`src/rtl/uart_pkg.sv`:
```
// Shared definitions for the UART boot loader.
//   rx_state_t  : receiver FSM encoding
//   ld_state_t  : loader FSM encoding
//   END_MARKER  : word that terminates a program load
//   calc_div()  : clocks per oversample tick, rounded to nearest
package uart_pkg;

    typedef enum logic [2:0] {
        RX_IDLE,
        RX_START,
        RX_DATA,
        RX_STOP,
        RX_BREAK
    } rx_state_t;

    typedef enum logic {
        LD_LOAD,
        LD_DONE
    } ld_state_t;

    localparam logic [31:0] END_MARKER = 32'hFFFF_FFFF;

    function automatic int unsigned calc_div(input int unsigned clk_hz,
                                             input int unsigned baud,
                                             input int unsigned oversample);
        int unsigned den;
        int unsigned div;
        den = baud * oversample;
        div = (clk_hz + den / 2) / den;
        return (div == 0) ? 1 : div;
    endfunction

endpackage

```
`src/rtl/uart_rx_core.sv`:
```
// 8N1 UART receiver: 2-FF input synchronizer, free-running oversample tick
// generator and the receive FSM.
//   clk, reset : system clock, async active-low reset
//   rx         : raw serial input (idle high)
//   rx_valid   : 1-clk pulse, rx_byte holds the received byte
//   rx_byte    : last received byte
//   rx_ferr    : 1-clk pulse when a byte fails its stop bit
//
// state    | meaning
// ---------+-------------------------------------------------------
// RX_IDLE  | line idle, waiting for a falling edge
// RX_START | counting to mid start bit, confirming it is still low
// RX_DATA  | sampling 8 data bits LSB first, one per bit period
// RX_STOP  | sampling the stop bit
// RX_BREAK | stop bit was low; wait for the line to return high
module uart_rx_core
    import uart_pkg::*;
#(
    parameter int unsigned CLK_HZ     = 50000000,
    parameter int unsigned BAUD       = 19200,
    parameter int unsigned OVERSAMPLE = 16
) (
    input  logic       clk,
    input  logic       reset,
    input  logic       rx,
    output logic       rx_valid,
    output logic [7:0] rx_byte,
    output logic       rx_ferr
);

    localparam int unsigned DIV   = calc_div(CLK_HZ, BAUD, OVERSAMPLE);
    localparam int unsigned DIV_W = (DIV > 2) ? $clog2(DIV) : 1;
    localparam int unsigned OS_W  = (OVERSAMPLE > 2) ? $clog2(OVERSAMPLE) : 1;

    localparam logic [DIV_W-1:0] DIV_RELOAD = DIV_W'(DIV - 1);
    localparam logic [OS_W-1:0]  OS_FULL    = OS_W'(OVERSAMPLE - 1);
    localparam logic [OS_W-1:0]  OS_HALF    = OS_W'(OVERSAMPLE / 2 - 1);

    logic [1:0]       sync_q, sync_d;
    logic [DIV_W-1:0] div_cnt_q, div_cnt_d;
    rx_state_t        state_q, state_d;
    logic [OS_W-1:0]  os_cnt_q, os_cnt_d;
    logic [2:0]       bit_cnt_q, bit_cnt_d;
    logic [7:0]       shreg_q, shreg_d;
    logic             rx_valid_q, rx_valid_d;
    logic [7:0]       rx_byte_q, rx_byte_d;
    logic             rx_ferr_q, rx_ferr_d;

    logic rx_s;
    logic tick;
    logic os_done;

    assign rx_s    = sync_q[1];
    assign tick    = (div_cnt_q == '0);
    assign os_done = tick && (os_cnt_q == '0);

    always_comb begin
        sync_d    = {sync_q[0], rx};
        div_cnt_d = tick ? DIV_RELOAD : div_cnt_q - 1'b1;
    end

    always_comb begin
        state_d    = state_q;
        os_cnt_d   = os_cnt_q;
        bit_cnt_d  = bit_cnt_q;
        shreg_d    = shreg_q;
        rx_valid_d = 1'b0;
        rx_byte_d  = rx_byte_q;
        rx_ferr_d  = 1'b0;

        if (tick && (os_cnt_q != '0)) begin
            os_cnt_d = os_cnt_q - 1'b1;
        end

        case (state_q)
            RX_IDLE: begin
                if (!rx_s) begin
                    state_d  = RX_START;
                    os_cnt_d = OS_HALF;
                end
            end
            RX_START: begin
                if (os_done) begin
                    if (!rx_s) begin
                        state_d   = RX_DATA;
                        os_cnt_d  = OS_FULL;
                        bit_cnt_d = 3'd7;
                    end else begin
                        state_d = RX_IDLE;
                    end
                end
            end
            RX_DATA: begin
                if (os_done) begin
                    shreg_d  = {rx_s, shreg_q[7:1]};
                    os_cnt_d = OS_FULL;
                    if (bit_cnt_q == 3'd0) begin
                        state_d = RX_STOP;
                    end else begin
                        bit_cnt_d = bit_cnt_q - 3'd1;
                    end
                end
            end
            RX_STOP: begin
                if (os_done) begin
                    if (rx_s) begin
                        rx_valid_d = 1'b1;
                        rx_byte_d  = shreg_q;
                        state_d    = RX_IDLE;
                    end else begin
                        rx_ferr_d = 1'b1;
                        state_d   = RX_BREAK;
                    end
                end
            end
            RX_BREAK: begin
                if (rx_s) begin
                    state_d = RX_IDLE;
                end
            end
            default: state_d = RX_IDLE;
        endcase
    end

    always_ff @(posedge clk or negedge reset) begin
        if (!reset) begin
            sync_q     <= 2'b11;
            div_cnt_q  <= DIV_RELOAD;
            state_q    <= RX_IDLE;
            os_cnt_q   <= '0;
            bit_cnt_q  <= '0;
            shreg_q    <= '0;
            rx_valid_q <= 1'b0;
            rx_byte_q  <= '0;
            rx_ferr_q  <= 1'b0;
        end else begin
            sync_q     <= sync_d;
            div_cnt_q  <= div_cnt_d;
            state_q    <= state_d;
            os_cnt_q   <= os_cnt_d;
            bit_cnt_q  <= bit_cnt_d;
            shreg_q    <= shreg_d;
            rx_valid_q <= rx_valid_d;
            rx_byte_q  <= rx_byte_d;
            rx_ferr_q  <= rx_ferr_d;
        end
    end

    assign rx_valid = rx_valid_q;
    assign rx_byte  = rx_byte_q;
    assign rx_ferr  = rx_ferr_q;

endmodule

```
`src/rtl/uart_boot_loader.sv`:
```
// UART boot loader: assembles received bytes big-endian into 32-bit words and
// writes them to instruction memory at 0, 4, 8, ... while holding the CPU.
//   clk, reset  : system clock, async active-low reset
//   rx          : UART serial input
//   imem_we     : 1-clk write strobe, with imem_addr / imem_din
//   cpu_hold    : 1 while loading
//   load_done   : sticky, program loaded (end marker or capacity)
//   frame_err   : sticky, a byte failed its stop bit
//   word_count  : words written so far
//
// state   | meaning
// --------+-----------------------------------------------------------
// LD_LOAD | assembling bytes into words and writing them to imem
// LD_DONE | load finished, CPU released, rx bytes ignored until reset
module uart_boot_loader
    import uart_pkg::*;
#(
    parameter int unsigned CLK_HZ     = 50000000,
    parameter int unsigned BAUD       = 19200,
    parameter int unsigned OVERSAMPLE = 16,
    parameter int unsigned MAX_WORDS  = 1024
) (
    input  logic        clk,
    input  logic        reset,
    input  logic        rx,
    output logic        imem_we,
    output logic [31:0] imem_addr,
    output logic [31:0] imem_din,
    output logic        cpu_hold,
    output logic        load_done,
    output logic        frame_err,
    output logic [10:0] word_count
);

    logic       rx_valid;
    logic [7:0] rx_byte;
    logic       rx_ferr;

    uart_rx_core #(
        .CLK_HZ     (CLK_HZ),
        .BAUD       (BAUD),
        .OVERSAMPLE (OVERSAMPLE)
    ) u_rx (
        .clk      (clk),
        .reset    (reset),
        .rx       (rx),
        .rx_valid (rx_valid),
        .rx_byte  (rx_byte),
        .rx_ferr  (rx_ferr)
    );

    ld_state_t   ld_state_q, ld_state_d;
    logic [31:0] shreg_q, shreg_d;
    logic [1:0]  byte_idx_q, byte_idx_d;
    logic        imem_we_q, imem_we_d;
    logic [31:0] imem_addr_q, imem_addr_d;
    logic [31:0] imem_din_q, imem_din_d;
    logic [10:0] word_count_q, word_count_d;
    logic        frame_err_q, frame_err_d;

    logic [31:0] word_next;

    assign word_next = {shreg_q[23:0], rx_byte};

    always_comb begin
        ld_state_d   = ld_state_q;
        shreg_d      = shreg_q;
        byte_idx_d   = byte_idx_q;
        imem_we_d    = 1'b0;
        imem_addr_d  = imem_addr_q;
        imem_din_d   = imem_din_q;
        word_count_d = word_count_q;
        frame_err_d  = frame_err_q | rx_ferr;

        if ((ld_state_q == LD_LOAD) && rx_valid) begin
            shreg_d    = word_next;
            byte_idx_d = byte_idx_q + 2'd1;
            if (byte_idx_q == 2'd3) begin
                if (word_next == END_MARKER) begin
                    ld_state_d = LD_DONE;
                end else begin
                    // Registered strobe: the write appears the cycle after the
                    // 4th byte, carrying the pre-increment address.
                    imem_we_d    = 1'b1;
                    imem_din_d   = word_next;
                    imem_addr_d  = {19'd0, word_count_q, 2'b00};
                    word_count_d = word_count_q + 11'd1;
                    if ((32'(word_count_q) + 32'd1) == 32'(MAX_WORDS)) begin
                        ld_state_d = LD_DONE;
                    end
                end
            end
        end
    end

    always_ff @(posedge clk or negedge reset) begin
        if (!reset) begin
            ld_state_q   <= LD_LOAD;
            shreg_q      <= '0;
            byte_idx_q   <= '0;
            imem_we_q    <= 1'b0;
            imem_addr_q  <= '0;
            imem_din_q   <= '0;
            word_count_q <= '0;
            frame_err_q  <= 1'b0;
        end else begin
            ld_state_q   <= ld_state_d;
            shreg_q      <= shreg_d;
            byte_idx_q   <= byte_idx_d;
            imem_we_q    <= imem_we_d;
            imem_addr_q  <= imem_addr_d;
            imem_din_q   <= imem_din_d;
            word_count_q <= word_count_d;
            frame_err_q  <= frame_err_d;
        end
    end

    assign imem_we    = imem_we_q;
    assign imem_addr  = imem_addr_q;
    assign imem_din   = imem_din_q;
    assign word_count = word_count_q;
    assign frame_err  = frame_err_q;
    assign load_done  = (ld_state_q == LD_DONE);
    assign cpu_hold   = (ld_state_q != LD_DONE);

endmodule

```
`config.mk`:
```
export PLATFORM = ihp-sg13g2
export DESIGN_NAME = uart_boot_loader
export DESIGN_NICKNAME = d
export VERILOG_FILES = /design/src/rtl/uart_pkg.sv /design/src/rtl/uart_rx_core.sv /design/src/rtl/uart_boot_loader.sv
export SDC_FILE = /design/constraint.sdc
export NUM_CORES = 1
export LEC_CHECK = 0
export BUFFER_PORTS_ARGS = -buffer_cell sg13g2_buf_2
export CAP_MARGIN = 5
export CORE_AREA = 18 18 193 196
export DETAILED_ROUTE_END_ITERATION = 8
export DIE_AREA = 0 0 211 214
export SKIP_LAST_GASP = 1
export SLEW_MARGIN = 20
export SYNTH_ARGS = -nofsm -noshare
export SYNTH_HDL_FRONTEND = slang
export SYNTH_SLANG_ARGS = --single-unit
```
`constraint.sdc`:
```
create_clock -name clk -period 3.15 [get_ports clk]
set_clock_uncertainty 0.15 [all_clocks]
set_input_delay 0.1575 -clock clk [delete_from_list [all_inputs] [get_ports clk]]
set_output_delay 0.1575 -clock clk [all_outputs]
set_load 0.05 [all_outputs]
```
==> out/metrics.csv, run 1 <==
metric,value,unit
status,"complete, but fails checks",
violated checks,fanout limit,
TritonRoute pass-1 iters,4,
part of the Yosys area used for sequential elements,0.655,
#FFs+latches synth,121,
largest net degree at the start of global routing,17,
worst stage delay on the critical path,310,ps
vias in the first global route,3339,
average size of a mapped cell,24.3,um^2
final max-slew violation count,0,
Mapped Cells,372,
Chip Width,211,um
Max Root-Sink Buffers,3,
via count,3008,
fin nets,507,
"most common cell after layout, fill and taps aside",dfrbpq_1,
antenna diode count,0,
filler instances,1831,
P&R area growth vs syn,24.5,%
period utilization,0.615,
Hold Fails Final Rpt,0,
hold_buf cts,2,
DP Worst Slack,1190,ps
total power,4.22,mW
gr usage total,0.0454,
Detail Route Antenna Nets,0,
multi-input combinational cell area,2760,um^2
critical path class,register to register,
Post-route DRC,0,
IO Pins,82,
Vert. Die Dim,214,um
final setup fails,0,
initial core utilization,0.298,
Overflow after GRT,0,
Period minus WS final,1940,ps
Max-Cap Viols,0,
R2R setup slack,1210,ps
core area,30400,um^2
initial antenna violation count,0,
post_cts resized,0,
CP cell instances,nor2b_1 -> nand3_1 -> a21oi_1 -> buf_1 -> buf_1 -> buf_1 -> mux2_1,
Hold Path Sink,u_rx.sync_q[1],
most frequent cells in the layout,"121 x dfrbpq_1, 86 x mux2_1, 60 x buf_2",
RSZ-0062 raised after global routing,no,
max-fanout violation count,1,
Rows,46,
clock-pin slew on the worst setup and hold paths,20,ps
Fmax,516,MHz
Ys Warns,1,
Metal3 WL,6540,um
Metal2 wire length,8320,um
Metal4 wire length,7,um
die area,45200,um^2
routability cong.,0.484,
Setup TNS Final,0,ps
tapcell count,0,
PwrDens,375,nW/um^2
Detail Placement HPWL,10800,um
hold-critical path depth,0,
reg2reg start,load_done,
post-layout util,0.371,
HP Start,u_rx.sync_q[0],
DR vias/cell,5.91,
leak pwr,1280,nW
CTS tree,done,
CTS root buffer,buf_8,
Hold WC Path Type,register to register,
critical path arrival,2030,ps
post-synth cell types,29,
Worst Setup Start Kind,register,
worst-path fanout max,7,
fin worst setup slack,1210,ps
postcts setup bufs,0,
first-pass GRT wire length,23300,um
slowest cell on the critical path,a21oi_1,
Mapped Area,9050,um^2
Worst Path Required,3240,ps
r2r worst-path depth,7,
Iter 0 DRT Violations,75,
Max H-tree Level,5,
Clock Latency Late Sink,360,ps
reg-to-reg endpoint,imem_din[1],
I/O Buffers,60,
Register Area,5930,um^2
Crit path top cell by count,buf_1,
routed len/inst,29.2,um
Slew headroom,0.855,
VDD IR-drop max,5.10,mV
CP Capture Type,register,
slew at the pin with the worst max-slew slack,364,ps
CTS sink count,121,
clock buffer count from CTS,49,
share of layout cells above drive strength 1,0.218,
Total Routed Length,14900,um
==> worst max-delay path, delay by kind of cell, from the launching register on <==
family,cells,cell delay (ps)
buffers and inverters,3,590
and+or+nand+nor,2,380
AOI/OAI and AO/OA,1,310
DFF,1,200
muxes,1,190
==> state kept, by name, summed over array words and instances (netlist names), 4 cells and up <==
register / count
imem_addr: 11
imem_din: 32
shreg_q: 24
u_rx.div_cnt_q: 8
u_rx.os_cnt_q: 4
u_rx.rx_byte: 8
u_rx.shreg_q: 8
word_count: 11
==> cells by family after synthesis <==
group | synth area share
and+or+nand+nor | 0.0878
xor gates and xnor gates | 0.0289
muxes | 0.172
buffers and inverters | 0.0393
other | 0.000802
DFF | 0.655
AOI/OAI and AO/OA | 0.0156
==> worst max-delay path by stage <==
stage | start | depth (start not counted) | endpoint
floorplan | load_done | 8 | word_count[5]
global placement | load_done | 7 | imem_din[1]
detailed placement | load_done | 7 | imem_din[11]
CTS | load_done | 7 | imem_din[1]
global route | load_done | 7 | imem_din[1]
finish | load_done | 7 | imem_din[1]
==> cells in the mapped netlist (all sizes together) <==
cell / number / share of area
dfrbpq: 121 / 0.66
mux2: 86 / 0.17
buf: 35 / 0.032
nor2: 15 / 0.012
nand2: 14 / 0.011
nand4: 14 / 0.017
inv: 12 / 0.0072
nand3: 12 / 0.012
xnor2: 12 / 0.019
nor2b: 7 / 0.0070
o21ai: 6 / 0.0060
xor2: 6 / 0.0096
a21oi: 4 / 0.0040
nor3: 4 / 0.0040
nor4: 4 / 0.0060
and2: 3 / 0.0030
and4: 3 / 0.0048
nand2b: 3 / 0.0036
or2: 3 / 0.0030
a221oi: 2 / 0.0032
a22oi: 2 / 0.0024
and3: 2 / 0.0028
nand3b: 1 / 0.0014
tielo: 1 / 0.00080
==> metrics by stage <==
| stage | std cells | cell area [um^2] | hold slack [ps] |
|---|---|---|---|
| final | 509 | 11300 | 46.0 |
| after global routing | 509 | 11300 | 51.5 |
| after CTS | 509 | 11300 | 47.8 |
| after detailed placement | 451 | 9690 | 42.6 |
| after global placement | 451 | 9690 | 34.2 |
| after floorplan | 392 | 9190 | 33.6 |
==> cell type report <==
class / count / area share
Clock buffer: 49 / 0.133
Tie cell: 21 / 0.0135
Clock inverter: 7 / 0.00338
Multi-Input combinational cell: 203 / 0.245
Timing Repair Buffer: 96 / 0.0731
Inverter: 12 / 0.00580
Sequential cell: 121 / 0.526
==> where the power goes <==
part	switching, mW	total (mW)	internal, mW
Clock	0.582	2.09	1.51
Combinational	0.0503	0.0582	0.00784
Sequential	0.00230	2.07	2.07
Total	0.634	4.22	3.59
==> per-layer routing <==
layer | GRT usage | vias to the layer above | part of all wire
Metal1 | - | 1624 | -
Metal2 | 0.114 | 1380 | 0.56
Metal3 | 0.0722 | 4 | 0.44
Metal4 | 0 | 0 | 0.00047
Metal5 | 0 | - | 0
Power figures use the tool's default switching activity.
==> inputs of run 2 (changes only) <==
- ABC_AREA: not set -> 1
- CORE_AREA: 18 18 193 196 -> 18 18 194 197
- DIE_AREA: 0 0 211 214 -> 0 0 212 215
- clock period: 3.15 -> 1.8 ns (I/O delays scaled with it)
==> out/metrics.csv, run 2 <==
metric,value,unit,change
Overflow after GRT,0,,unchanged
Total Routed Length,16400,um,was 14900 um
Slew headroom,0.907,,was 0.855
Mapped Cells,509,,was 372
Period minus WS final,1610,ps,was 1940 ps
Max-Cap Viols,0,,unchanged
P&R area growth vs syn,26.4,%,was 24.5%
Setup TNS Final,0,ps,unchanged
VDD IR-drop max,8.68,mV,was 5.10 mV
Vert. Die Dim,215,um,was 214 um
multi-input combinational cell area,2590,um^2,was 2760 um^2
CTS tree,done,,unchanged
r2r worst-path depth,11,,was 7
initial core utilization,0.294,,was 0.298
slew at the pin with the worst max-slew slack,234,ps,was 364 ps
Max Root-Sink Buffers,3,,unchanged
first-pass GRT wire length,25200,um,was 23300 um
vias in the first global route,3854,,was 3339
dominant cell type by area after synthesis,dfrbpq_1,,unchanged
IO Pins,82,,unchanged
initial antenna violation count,0,,unchanged
Most used DFF post-synth,dfrbpq_1,,unchanged
#FFs+latches synth,121,,unchanged
average size of a mapped cell,18.0,um^2,was 24.3 um^2
R2R setup slack,190,ps,was 1210 ps
post-synth cell types,27,,was 29
critical path arrival,1700,ps,was 2030 ps
I/O Buffers,60,,unchanged
antenna diode count,0,,unchanged
die area,45600,um^2,was 45200 um^2
Worst Path Required,1890,ps,was 3240 ps
"most common cell after layout, fill and taps aside",dfrbpq_1,,unchanged
Fmax,619,MHz,was 516 MHz
clock-pin slew on the worst setup and hold paths,20,ps,about the same
Post-route DRC,0,,unchanged
share of layout cells above drive strength 1,0.193,,was 0.218
violated checks,fanout limit,,unchanged
clock share of power,0.486,,was 0.495
max FFs per register,32,,unchanged
Ys Warns,1,,unchanged
most frequent cells in the layout,"121 x dfrbpq_1, 100 x nand2_1, 86 x o21ai_1",,"was 121 x dfrbpq_1, 86 x mux2_1, 60 x buf_2"
RSZ-0062 raised after global routing,no,,unchanged
start point of the critical path,u_rx.rx_byte[6],,was load_done
HP Start,u_rx.sync_q[0],,unchanged
Gate power share,0.028,,was 0.014
sw power,1.21,mW,was 0.634 mW
Max H-tree Level,5,,unchanged
top post-synthesis cells by area,"dfrbpq_1 65%, o21ai_1 8.5%, nand2_1 7.9%",,"was dfrbpq_1 66%, mux2_1 17%, buf_1 2.1%"
gr usage total,0.0487,,was 0.0454
critical path class,register to register,,unchanged
via count,3677,,was 3008
routed len/inst,24.8,um,was 29.2 um
leak pwr,1310,nW,was 1280 nW
filler instances,1915,,was 1831
Hold WC Path Type,register to register,,unchanged
Net Sw Frac,0.160,,was 0.150
Reg power frac,0.486,,was 0.491
final max-slew violation count,0,,unchanged
reg-to-reg endpoint,word_count[2],,was imem_din[1]
hold slack final,40.3,ps,was 46.0 ps
Rows,47,,was 46
Mapped Area,9170,um^2,was 9050 um^2
period utilization,0.897,,was 0.615
tapcell count,0,,unchanged
fin nets,660,,was 507
Clock Latency Late Sink,360,ps,about the same
Worst Setup EP,word_count[2],,was imem_din[1]
worst-path fanout max,8,,was 7
reg2reg start,u_rx.rx_byte[6],,was load_done
Commonest cells post-synth,"121 x dfrbpq_1, 100 x nand2_1, 86 x o21ai_1, 65 x inv_1, 33 x buf_1",,"was 121 x dfrbpq_1, 86 x mux2_1, 26 x buf_1, 15 x nor2_1"
Chip Width,212,um,was 211 um
CP Capture Type,register,,unchanged
TritonRoute pass-1 iters,4,,unchanged
Hold Fails Final Rpt,0,,unchanged
Detail Placement HPWL,12100,um,was 10800 um
Internal Pwr Total,6.34,mW,was 3.59 mW
PwrDens,652,nW/um^2,was 375 nW/um^2
core area,31200,um^2,was 30400 um^2
status,"complete, but fails checks",,unchanged
largest net degree at the start of global routing,17,,unchanged
DR vias/cell,5.55,,was 5.91
Register Area,5930,um^2,unchanged
Iter 0 DRT Violations,160,,was 75
most numerous cell in the Yosys netlist,dfrbpq_1,,unchanged
routability cong.,0.486,,was 0.484
Detail Route Antenna Nets,0,,unchanged
final setup fails,0,,unchanged
clock buffer count from CTS,49,,unchanged
Yosys top cell area share,0.647,,was 0.655
CTS sink count,121,,unchanged
postcts setup bufs,0,,unchanged
CTS root buffer,buf_8,,unchanged
max-fanout violation count,1,,unchanged
part of the Yosys area used for sequential elements,0.647,,was 0.655
Worst Setup Start Kind,register,,unchanged
[run 2: how the worst min path moves through the flow]
stage | depth (start not counted) | to
floorplan | 1 | u_rx.sync_q[0]
global placement | 0 | u_rx.sync_q[1]
detailed placement | 0 | u_rx.sync_q[1]
CTS | 0 | u_rx.sync_q[1]
global route | 0 | u_rx.sync_q[1]
finish | 0 | u_rx.sync_q[1]
[run 2: worst max-delay path, stage by stage, from the launching register on]
cell and delay (ps):
dfrbpq_1 180, inv_1 70, nor4_2 160, nand2b_1 80
nor4_1 130, nand4_1 190, nand2_1 80, buf_2 120
buf_2 140, buf_1 110, nand2_1 60, o21ai_1 40
[run 2: layer usage]
metal	track usage	up-vias	wire length (um)
Metal5	0	-	11
Metal2	0.122	1641	9080
Metal4	0	4	101
Metal3	0.0778	33	7220
Metal1	-	1999	-
[run 2: cells by family (layout without fill, tap and decap cells)]
kind of cell    after synthesis  count (layout)  share of synthesized area
buf+inv                     104             237                     0.0714
compound gates               95              95                     0.0954
other cells                   1              21                   0.000792
mux                           9               9                     0.0178
xor+xnor                     14              14                     0.0222
flops                       121             121                      0.647
simple gates                165             165                      0.146
[run 2: area by class of cell]
class,count,area share
Inverter,66,0.0315
Tie cell,21,0.0132
Sequential cell,121,0.512
Multi-Input combinational cell,283,0.224
Clock inverter,7,0.00329
Timing Repair Buffer,115,0.0869
Clock buffer,49,0.130
[run 2: through the flow]
stage | setup slack (ps) | util | cells | power (mW) | area, um^2
final | 185 | 0.371 | 662 | 7.55 | 11600
after global routing | 7.07 | 0.371 | 662 | 7.75 | 11600
after global placement | 177 | 0.320 | 604 | 3.90 | 9990
after CTS | 92.5 | 0.371 | 662 | 7.59 | 11600
after floorplan | 259 | - | 529 | 3.84 | 9310
after detailed placement | 97.4 | 0.320 | 604 | 3.90 | 9990
[run 2: power by group through the flow]
stage	clock network [mW]	logic, mW	registers (mW)
floorplan	0	0.145	3.70
global placement	0	0.202	3.70
detailed placement	0	0.202	3.70
CTS	3.70	0.208	3.67
global route	3.84	0.237	3.67
finish	3.67	0.209	3.67
[run 2: timing repair]
action	in CTS	in global routing
gates resized for setup	0	4
endpoints found under the hold margin	3	0
endpoints found under the setup margin	0	17
hold buffers	2	0
